--- src/rtl/multicycle_control.sv ---
// Multi-cycle MIPS control sequencer: a Moore FSM that walks each instruction
// through fetch/decode/execute/memory/writeback and counts completed fetches.
module multicycle_control #(
    parameter int CNT_W = 32
) (
    input  logic             clk,
    input  logic             rst_n,
    input  logic [5:0]       opcode,
    input  logic             mem_ready,
    output logic             PCWrite,
    output logic             PCWriteCond,
    output logic             IorD,
    output logic             MemRead,
    output logic             MemWrite,
    output logic             IRWrite,
    output logic             MemtoReg,
    output logic             RegDst,
    output logic             RegWrite,
    output logic             ALUSrcA,
    output logic [1:0]       ALUSrcB,
    output logic [1:0]       ALUOp,
    output logic [1:0]       PCSource,
    output logic             illegal_op,
    output logic [3:0]       state,
    output logic [CNT_W-1:0] instr_count
);

    // Memory handshake: a request (MemRead/MemWrite) is held every cycle the
    // FSM sits in FETCH, MEM_RD or MEM_WR; mem_ready=1 in such a cycle means
    // the access completes at the coming edge and the FSM advances. Outside
    // those states mem_ready is don't-care.

    typedef enum logic [3:0] {
        S_RST      = 4'd0,
        S_FETCH    = 4'd1,
        S_DECODE   = 4'd2,
        S_MEM_ADDR = 4'd3,
        S_MEM_RD   = 4'd4,
        S_MEM_WB   = 4'd5,
        S_MEM_WR   = 4'd6,
        S_EXEC     = 4'd7,
        S_ALU_WB   = 4'd8,
        S_BRANCH   = 4'd9,
        S_JUMP     = 4'd10,
        S_ADDI_EX  = 4'd11,
        S_ADDI_WB  = 4'd12
    } state_t;

    localparam logic [5:0] OP_RTYPE = 6'b000000;
    localparam logic [5:0] OP_LW    = 6'b100011;
    localparam logic [5:0] OP_SW    = 6'b101011;
    localparam logic [5:0] OP_BEQ   = 6'b000100;
    localparam logic [5:0] OP_J     = 6'b000010;
    localparam logic [5:0] OP_ADDI  = 6'b001000;

    state_t cur_state;
    state_t next_state;
    logic   fetch_done;

    assign fetch_done = (cur_state == S_FETCH) && mem_ready;
    assign state      = cur_state;

    always_ff @(posedge clk) begin
        if (!rst_n) begin
            cur_state   <= S_RST;
            instr_count <= '0;
        end else begin
            cur_state <= next_state;
            if (fetch_done) begin
                instr_count <= instr_count + 1'b1;
            end
        end
    end

    always_comb begin
        next_state = cur_state;
        unique case (cur_state)
            S_RST:    next_state = S_FETCH;
            S_FETCH:  if (mem_ready) next_state = S_DECODE;
            S_DECODE: begin
                case (opcode)
                    OP_LW, OP_SW: next_state = S_MEM_ADDR;
                    OP_RTYPE:     next_state = S_EXEC;
                    OP_BEQ:       next_state = S_BRANCH;
                    OP_J:         next_state = S_JUMP;
                    OP_ADDI:      next_state = S_ADDI_EX;
                    default:      next_state = S_FETCH;
                endcase
            end
            S_MEM_ADDR: begin
                if (opcode == OP_LW) begin
                    next_state = S_MEM_RD;
                end else if (opcode == OP_SW) begin
                    next_state = S_MEM_WR;
                end else begin
                    next_state = S_FETCH;
                end
            end
            S_MEM_RD:  if (mem_ready) next_state = S_MEM_WB;
            S_MEM_WR:  if (mem_ready) next_state = S_FETCH;
            S_EXEC:    next_state = S_ALU_WB;
            S_ADDI_EX: next_state = S_ADDI_WB;
            S_MEM_WB, S_ALU_WB, S_ADDI_WB, S_BRANCH, S_JUMP:
                next_state = S_FETCH;
            default:   next_state = S_RST;
        endcase
    end

    always_comb begin
        PCWrite     = 1'b0;
        PCWriteCond = 1'b0;
        IorD        = 1'b0;
        MemRead     = 1'b0;
        MemWrite    = 1'b0;
        IRWrite     = 1'b0;
        MemtoReg    = 1'b0;
        RegDst      = 1'b0;
        RegWrite    = 1'b0;
        ALUSrcA     = 1'b0;
        ALUSrcB     = 2'b00;
        ALUOp       = 2'b00;
        PCSource    = 2'b00;
        illegal_op  = 1'b0;
        unique case (cur_state)
            S_FETCH: begin
                // PC+4 is computed every FETCH cycle, but only committed with the IR
                MemRead = 1'b1;
                ALUSrcB = 2'b01;
                IRWrite = mem_ready;
                PCWrite = mem_ready;
            end
            S_DECODE: begin
                ALUSrcB = 2'b11;
                case (opcode)
                    OP_RTYPE, OP_LW, OP_SW, OP_BEQ, OP_J, OP_ADDI:
                        illegal_op = 1'b0;
                    default:
                        illegal_op = 1'b1;
                endcase
            end
            S_MEM_ADDR, S_ADDI_EX: begin
                ALUSrcA = 1'b1;
                ALUSrcB = 2'b10;
            end
            S_MEM_RD: begin
                MemRead = 1'b1;
                IorD    = 1'b1;
            end
            S_MEM_WR: begin
                MemWrite = 1'b1;
                IorD     = 1'b1;
            end
            S_MEM_WB: begin
                RegWrite = 1'b1;
                MemtoReg = 1'b1;
            end
            S_EXEC: begin
                ALUSrcA = 1'b1;
                ALUOp   = 2'b10;
            end
            S_ALU_WB: begin
                RegWrite = 1'b1;
                RegDst   = 1'b1;
            end
            S_BRANCH: begin
                ALUSrcA     = 1'b1;
                ALUOp       = 2'b01;
                PCWriteCond = 1'b1;
                PCSource    = 2'b01;
            end
            S_JUMP: begin
                PCWrite  = 1'b1;
                PCSource = 2'b10;
            end
            S_ADDI_WB: begin
                RegWrite = 1'b1;
            end
            default: begin
                PCWrite = 1'b0;
            end
        endcase
    end

endmodule

--- config.mk ---
export PLATFORM = asap7
export DESIGN_NAME = multicycle_control
export DESIGN_NICKNAME = d
export VERILOG_FILES = /design/src/rtl/multicycle_control.sv
export SDC_FILE = /design/constraint.sdc
export NUM_CORES = 1
export LEC_CHECK = 0
export BUFFER_PORTS_ARGS = -buffer_cell BUFx2_ASAP7_75t_R
export CORE_UTILIZATION = 45
export CORNER = TC
export DETAILED_ROUTE_END_ITERATION = 8
export PLACE_DENSITY = 0.67
export SLEW_MARGIN = 10
export SYNTH_ARGS = -nofsm -noshare
export SYNTH_HDL_FRONTEND = slang
export SYNTH_SLANG_ARGS = --single-unit
--- constraint.sdc ---
# times in ps, capacitances in fF
create_clock -name clk -period 325 [get_ports clk]
set_input_delay 48.75 -clock clk [delete_from_list [all_inputs] [get_ports clk]]
set_output_delay 48.75 -clock clk [all_outputs]
set_load 3 [all_outputs]
==> impl_metrics.tcl, run 1 <==
set metrics [dict create \
    share_comb_of_total_power 0.437 \
    dr.pass1.iters 3 \
    distinct_cells_synth 28 \
    post-route-util 0.555 \
    synth.avg_cell_area_um2 0.117 \
    clockBufferDepth 2 \
    max_cap_viol_count 0 \
    synthCells 289 \
    grt_setup_unrepaired "no" \
    synth_top_flop_cell "DFFHQNx1" \
    timing.final.crit_period_ps 315 \
    io_buffers 61 \
    die_boundary_height_um 10.7 \
    synth-seq-area-share 0.309 \
    p_sw_frac 0.356 \
    cts.htree.levels 2 \
    clk_pin_slew_ps 34 \
    global_route.usage.m3 0.140 \
    grt_use_m2 0.200 \
    cell_internal_pwr_mw 0.250 \
    power_frac_clock 0.181 \
    grtUsageTotal 0.0804 \
    place_congestion 0.553 \
    postLayoutSetupSlackWorst_ps 10.1 \
    grt_remaining_overflow 0 \
    syn_nets 298 \
    p_leak_nw 40.5 \
    post_route_cells_drive_above_1_share 0.449 \
    via_per_inst 6.82 \
    post-route-period-util 0.969 \
    setup_tns_ps 0 \
    root_buffer "BUFx2" \
    setup_violations 0 \
    io_pins 62 \
    r2r_slack_ps 26 \
    peakVddDrop_v 0.00268 \
    syn2layout_area_growth_pct 18.3 \
    starting_density_of_the_core 0.469 \
    syn-cell-area_um2 33.9 \
    maximum_number_of_pins_on_one_net_before_global_route_repair 32 \
    worst-path-max-fanout 10 \
    cts_hold_buf 0 \
    vias 2811 \
    cts_tree "done" \
    critical_path_arrival_ps 266 \
    postRouteWirelength_um 741 \
    cp-end-kind "output port" \
    power.share.sequential 0.382 \
    worst_slew_margin_rel 0.666 \
    dieArea_um2 114 \
    grt_first_pass_wirelength_mm 1.19 \
    antenna_viol_nets_final 0 \
    antennaDiodeCount 0 \
    filler_cell_count 444 \
    core.rowCount 31 \
    final.setup_skew_ps 4.33 \
    die_width_um 10.7 \
    m4_usage_grt 0.0310 \
    timing.final.max_slew_violations 0 \
    run_status "complete, no violations" \
    finalNetCount 358 \
    core_area_um2 72.3 \
    cts.sinks 36 \
    synth_warnings 1 \
    powerDensity_nw_per_um2 9660 \
    hpwl_um 570 \
    post_cts_resize_count 0 \
    timing.critical_path.required_ps 276 \
    iteration_0_drc_count_of_the_detailed_router 79 \
    netSwitchingPower_mw 0.138 \
    grt-busiest-layer "M2" \
    ys_top_cells_by_count "38 x INVx1, 36 x DFFHQNx1, 31 x AND2x2" \
    hold_path.class "input pin to flop" \
    worstMarginPinSlew_ps 107 \
    dp_slack_ps 28.9 \
    hold-worst-slack_ps 17.0 \
    async_reset_ff_frac 0 \
    clock_latency_ps 53 \
    synth-seq-cells 36 \
    drc 0 \
    yosysTopAreaCell "DFFHQNx1" \
    hold_viol_final 0 \
    timing.setup.critical_path_class "flop to output port" \
    synth_top_cells_by_area "DFFHQNx1 31%, AND2x2 8.0%, OR4x1 7.2%" \
    yosysTopAreaCellShare 0.309 \
    grt_pass1_vias 2612 \
    cts_setup_buffers 0 \
    startpoint_type "flop" \
    most_common_cell_in_the_netlist "INVx1" \
    fmaxAchievable_ghz 3.18 \
    tritoncts.num_buffers 5 \
    wl_per_cell_um 1.80 \
]
power groups by stage:
| stage | logic, mW | registers, mW | clock network, mW |
|---|---|---|---|
| floorplan | 0.140 | 0.152 | 0 |
| detailed placement | 0.169 | 0.154 | 0 |
| global placement | 0.170 | 0.154 | 0 |
| finish | 0.170 | 0.148 | 0.0704 |
| CTS | 0.170 | 0.148 | 0.0720 |
| global route | 0.178 | 0.148 | 0.0752 |
layer usage:
metal	up-vias	wire length, um
M1	1113	-
M2	1502	315
M3	167	328
M4	29	74
M5	0	23
M6	0	0
M7	-	0
cells in the final DEF (no fill, tap or decap), types with 2 or more instances in the layout:
cell      netlist  final
XOR2x2          2      2
OR2x2          13     13
XNOR2x2        14     14
AO21x1          4      4
AND2x2         31     31
BUFx3           2     11
OA21x2          4      4
OR3x1          24     24
NOR2x1          6      6
OAI21x1        12     12
BUFx2          14     68
NOR3x1          2      2
OR4x1          24     24
DFFHQNx1       36     36
OA211x2         9      9
OR5x1          13     13
AND3x1         24     24
NAND2x1         6      6
INVx1          38     37
cell families (layout without fill, tap and decap cells):
kind of cell               count (synthesis)  after routing  synth area share
AOI/OAI and AO/OA                         32             32             0.106
adders and majority gates                  1              1           0.00387
buffers and inverters                     58            119            0.0992
and+or+nand+nor                          145            145             0.401
DFF                                       36             36             0.309
xor gates and xnor gates                  17             17            0.0808
path summary, 6_finish.rpt:
path / startpoint / end / cells past startpoint
max: state[3] / PCWrite / 6
max reg2reg: state[1] / instr_count[17] / 5
min reg2reg: instr_count[2] / instr_count[3] / 2
min: rst_n / instr_count[26] / 2
stage by stage:
step / total power, mW / cells / area (um^2)
CTS: 0.389 / 412 / 40.2
floorplan: 0.292 / 289 / 33.9
global placement: 0.324 / 404 / 39.5
global route: 0.401 / 412 / 40.2
finish: 0.388 / 412 / 40.2
detailed placement: 0.322 / 404 / 39.5
sequential cells by signal, summed over array words and instances, names as in the netlist:
register and flops:
state 4, instr_count 32
worst max-delay path, stage by stage, from the launching register on:
cell	delay, ps
DFFHQNx1	60
BUFx3	31
INVx1	21
AND2x2	29
AND3x1	28
OR2x2	20
BUFx2	22
area by class of cell:
cell class,count,area [um^2],share of cell area
Inverter,39,1.75,0.0436
Timing Repair Buffer,72,5.41,0.135
Multi-Input combinational cell,195,20.1,0.500
Clock buffer,8,0.627,0.0156
Sequential cell,36,10.5,0.261
Tap cell,62,1.81,0.0450
No activity file was read; power rests on OpenSTA's default activity.
==> run 2: changes to the inputs <==
--- a/config.mk
+++ b/config.mk
@@ -9,7 +9,7 @@
 export CORE_UTILIZATION = 45
 export CORNER = TC
 export DETAILED_ROUTE_END_ITERATION = 8
-export PLACE_DENSITY = 0.67
+export PLACE_DENSITY = 0.7
 export SLEW_MARGIN = 10
 export SYNTH_ARGS = -nofsm -noshare
 export SYNTH_HDL_FRONTEND = slang
==> impl_metrics.tcl, run 2 (synthesis results as in run 1) <==
set metrics [dict create \
    run_status "complete, no violations" \
    place_congestion 0.553 \
    grt_pass1_vias 2562 \
    cts.sinks 36 \
    hold_path.class "input pin to flop" \
    max_cap_viol_count 0 \
    cts_hold_buf 0 \
    worstHoldStart "rst_n" \
    reg2reg_depth 5 \
    hold-worst-slack_ps 22.6 \
    setup_tns_ps 0 \
    core_area_um2 72.3 \
    top_register "instr_count" \
    hpwl_um 553 \
    clk_pin_slew_ps 31 \
    reg2reg_to "instr_count[29]" \
    io_pins 62 \
    final.setup_skew_ps 4.88 \
    startpoint_type "flop" \
    dr.pass1.iters 4 \
    root_buffer "BUFx2" \
    timing.final.crit_period_ps 316 \
    worst_hold_path.endpoint "instr_count[26]" \
    largest_register_ff_count 32 \
    cts_tree "done" \
    die_width_um 10.7 \
    core.rowCount 31 \
    vias 2778 \
    grt_setup_unrepaired "no" \
    critical_path.max_stage_delay_ps 80 \
    r2r_slack_ps 26 \
    die_boundary_height_um 10.7 \
    peakVddDrop_v 0.00359 \
    p_leak_nw 41.1 \
    iteration_0_drc_count_of_the_detailed_router 76 \
    clock_latency_ps 53 \
    slowest_stage "DFFHQNx2" \
    worst_slew_margin_rel 0.687 \
    dieArea_um2 114 \
    clockBufferDepth 2 \
    finalNetCount 359 \
    antennaDiodeCount 0 \
    timing.hold.worst_path_depth 2 \
    post_cts_resize_count 1 \
    worst-path-max-fanout 8 \
    postRouteWirelength_um 720 \
    cp-end-kind "output port" \
    maximum_number_of_pins_on_one_net_before_global_route_repair 29 \
    timing.critical_path.required_ps 276 \
    grt_first_pass_wirelength_mm 1.16 \
    grtUsageTotal 0.0782 \
    fin_total_pwr_mw 0.393 \
    cts.htree.levels 2 \
    layout_common_cells "67 x BUFx2, 37 x INVx1, 35 x DFFHQNx1" \
    worstMarginPinSlew_ps 100 \
    hold_viol_final 0 \
    syn2layout_area_growth_pct 18.9 \
    via_per_inst 6.74 \
    timing.final.max_slew_violations 0 \
    fmaxAchievable_ghz 3.17 \
    post-route-util 0.558 \
    tritoncts.num_buffers 5 \
    post-route-period-util 0.971 \
    starting_density_of_the_core 0.469 \
    critical_path_arrival_ps 267 \
    powerDensity_nw_per_um2 9730 \
    antenna_viol_nets_final 0 \
    drc 0 \
    setup_violations 0 \
    critical_path.reg2reg.startpoint "instr_count[5]" \
    timing.setup.critical_path_class "flop to output port" \
    critical_path.cell_chain "INVx2, AND2x2, AND3x1, OR2x2, BUFx2" \
    wl_per_cell_um 1.75 \
    layout.cells.most_common "BUFx2" \
    io_buffers 61 \
    grt_remaining_overflow 0 \
    cts_setup_buffers 0 \
    post_route_cells_drive_above_1_share 0.451 \
]
run 2: report_power, final:
part,switching (mW),internal [mW]
clock,0.0424,0.0316
sequential,0.00786,0.142
combinational,0.0873,0.0812
total,0.138,0.255
run 2: cell type report:
| cell class | instances | area (um^2) |
|---|---|---|
| clock buffer | 7 | 0.642 |
| multi-input combinational | 195 | 20.1 |
| timing repair buffer | 73 | 5.55 |
| inverter | 39 | 1.75 |
| fill | 429 | 32.0 |
| tap | 62 | 1.81 |
| sequential | 36 | 10.5 |
run 2: worst max-delay path by stage:
stage / from / end / cells after the start
after CTS: state[0] / PCWrite / 5
after detailed placement: mem_ready / instr_count[17] / 6
final: state[0] / PCWrite / 5
after global placement: mem_ready / instr_count[29] / 6
after floorplan: instr_count[4] / instr_count[29] / 5
after global routing: state[0] / PCWrite / 5
run 2: worst max-delay path: cells and delay by family, from the launching register on:
family,cells,cell delay [ps]
flip-flops,1,80
buffers and inverters,2,49
AND/OR/NAND/NOR,3,85
run 2: layer usage:
| layer | routed length [um] | vias up | GRT usage |
|---|---|---|---|
| M2 | 301 | 1434 | 0.192 |
| M3 | 311 | 201 | 0.137 |
| M5 | 22 | 0 | 0.0236 |
| M4 | 85 | 28 | 0.0321 |
| M6 | 0 | 0 | 0 |
| M1 | - | 1115 | - |
| M7 | 0 | - | 0 |
run 2: through the flow:
step | setup slack (ps) | cells | cell area [um^2]
finish | 9.45 | 412 | 40.3
global route | 1.55 | 412 | 40.3
CTS | 6.09 | 412 | 40.3
detailed placement | 30.3 | 405 | 39.6
global placement | 34.0 | 405 | 39.6
floorplan | 37.1 | 289 | 33.9
==> run 3: changes to the inputs <==
--- a/config.mk
+++ b/config.mk
@@ -5,7 +5,7 @@
 export SDC_FILE = /design/constraint.sdc
 export NUM_CORES = 1
 export LEC_CHECK = 0
-export BUFFER_PORTS_ARGS = -buffer_cell BUFx2_ASAP7_75t_R
+export BUFFER_PORTS_ARGS = -buffer_cell BUFx4_ASAP7_75t_R
 export CORE_UTILIZATION = 45
 export CORNER = TC
 export DETAILED_ROUTE_END_ITERATION = 8
==> impl_metrics.tcl, run 3 (synthesis results as in run 1) <==
set metrics [dict create \
    dr.pass1.iters 3 \
    post_route_cells_drive_above_1_share 0.462 \
    die_boundary_height_um 10.7 \
    grt_remaining_overflow 0 \
    grtUsageTotal 0.0802 \
    cts_tree "done" \
    vias 2845 \
    grt_first_pass_wirelength_mm 1.19 \
    die_width_um 10.7 \
    finalNetCount 361 \
    final.setup_skew_ps 5.75 \
    via_per_inst 6.86 \
    core.rowCount 31 \
    io_pins 62 \
    cts_hold_buf 0 \
    r2r_slack_ps 11 \
    critical_path_arrival_ps 268 \
    hold_viol_final 0 \
    timing.setup.critical_path_class "flop to output port" \
    worst-path-max-fanout 10 \
    powerDensity_nw_per_um2 10500 \
    fin_total_pwr_mw 0.450 \
    critical_path.reg2reg.startpoint "state[2]" \
    timing.final.max_slew_violations 0 \
    starting_density_of_the_core 0.469 \
    hpwl_um 559 \
    root_buffer "BUFx2" \
    layout.cells.non_filler 415 \
    critical_path.max_stage_delay_ps 66 \
    io_buffers 61 \
    max_cap_viol_count 0 \
    hold_path.class "input pin to flop" \
    core_area_um2 72.3 \
    timing.critical_path.max_delay_family "simple AND/OR/NAND/NOR gates" \
    critical_path.cell_chain "BUFx6f, AND2x2, AND3x2, AND4x1, BUFx4" \
    reg2reg_depth 6 \
    slowest_stage "DFFHQNx1" \
    worst_slew_margin_rel 0.689 \
    antenna_viol_nets_final 0 \
    dieArea_um2 114 \
    timing.final.crit_period_ps 317 \
    cp-end-kind "output port" \
    layout_common_cells "61 x BUFx4, 36 x INVx1, 35 x DFFHQNx1" \
    timing.critical_path.required_ps 276 \
    place_congestion 0.543 \
    startpoint_type "flop" \
    post-route-period-util 0.974 \
    worstPathBufferInverterCount 2 \
    antennaDiodeCount 0 \
    worstHoldStart "rst_n" \
    syn2layout_area_growth_pct 26.0 \
    largest_register_ff_count 32 \
    iteration_0_drc_count_of_the_detailed_router 38 \
    drc 0 \
    maximum_number_of_pins_on_one_net_before_global_route_repair 38 \
    clk_pin_slew_ps 38 \
    cts.htree.levels 2 \
    cts.sinks 36 \
    layout.cells.most_common "BUFx4" \
    top_register "instr_count" \
    peakVddDrop_v 0.00382 \
    p_leak_nw 47.5 \
    grt_pass1_vias 2655 \
    fmaxAchievable_ghz 3.16 \
    reg2reg_to "instr_count[14]" \
    tritoncts.num_buffers 5 \
    worstMarginPinSlew_ps 99.6 \
    clock_latency_ps 55 \
    setup_violations 0 \
    clockBufferDepth 2 \
    postRouteWirelength_um 747 \
    run_status "complete, no violations" \
    worst_hold_path.endpoint "instr_count[26]" \
    timing.hold.worst_path_depth 2 \
    dp_cells 403 \
    wl_per_cell_um 1.80 \
]
## run 3: metal layers
metal | GRT usage | vias to the layer above | wire length (um)
M1 | - | 1119 | -
M2 | 0.183 | 1522 | 301
M3 | 0.147 | 172 | 327
M4 | 0.0368 | 32 | 92
M5 | 0.0266 | 0 | 26
M6 | 0 | 0 | 0
M7 | 0 | - | 0
## run 3: how the worst max path moves through the flow
stage | to | start | depth (start not counted)
finish | illegal_op | state[3] | 5
CTS | illegal_op | state[2] | 5
global placement | instr_count[17] | mem_ready | 6
floorplan | instr_count[29] | instr_count[4] | 5
global route | illegal_op | state[3] | 5
detailed placement | instr_count[29] | mem_ready | 6
## run 3: where the power goes
group	switching, mW	total (mW)	internal [mW]
Sequential	0.00751	0.150	0.142
Combinational	0.0900	0.192	0.102
Clock	0.0480	0.108	0.0602
Total	0.145	0.450	0.304
## run 3: layout make-up
class	count	area, um^2
multi-input combinational	195	20.1
clock buffer	7	1.01
fill	410	29.5
inverter	39	1.78
clock inverter	1	0.0729
sequential	36	10.5
tap	62	1.81
timing repair buffer	75	7.51
## run 3: repair_timing
item	CTS	global route
gates resized for setup	2	4
gates cloned	0	0
setup endpoints to repair	1	4
setup buffers	0	4
## run 3: worst register-to-register path, stage delays in order, from the launching register on
cell	delay, ps
DFFHQNx1	63
BUFx3	22
NAND2x1	14
OR5x1	89
OR4x1	62
XNOR2x2	33
AND2x2	19
## run 3: metrics by stage
stage | utilization | cell area [um^2] | hold slack, ps | setup slack, ps | setup TNS (ps)
2_1_floorplan | - | 33.9 | 68.9 | 37.1 | 0
3_3_place_gp | 0.570 | 41.2 | 73.6 | 27.0 | 0
3_5_place_dp | 0.570 | 41.2 | 73.3 | 24.2 | 0
4_1_cts | 0.585 | 42.3 | 38.2 | 1.81 | 0
5_1_grt | 0.592 | 42.8 | 38.6 | -0.383 | -0.383
6_report | 0.592 | 42.8 | 39.3 | 8.38 | 0
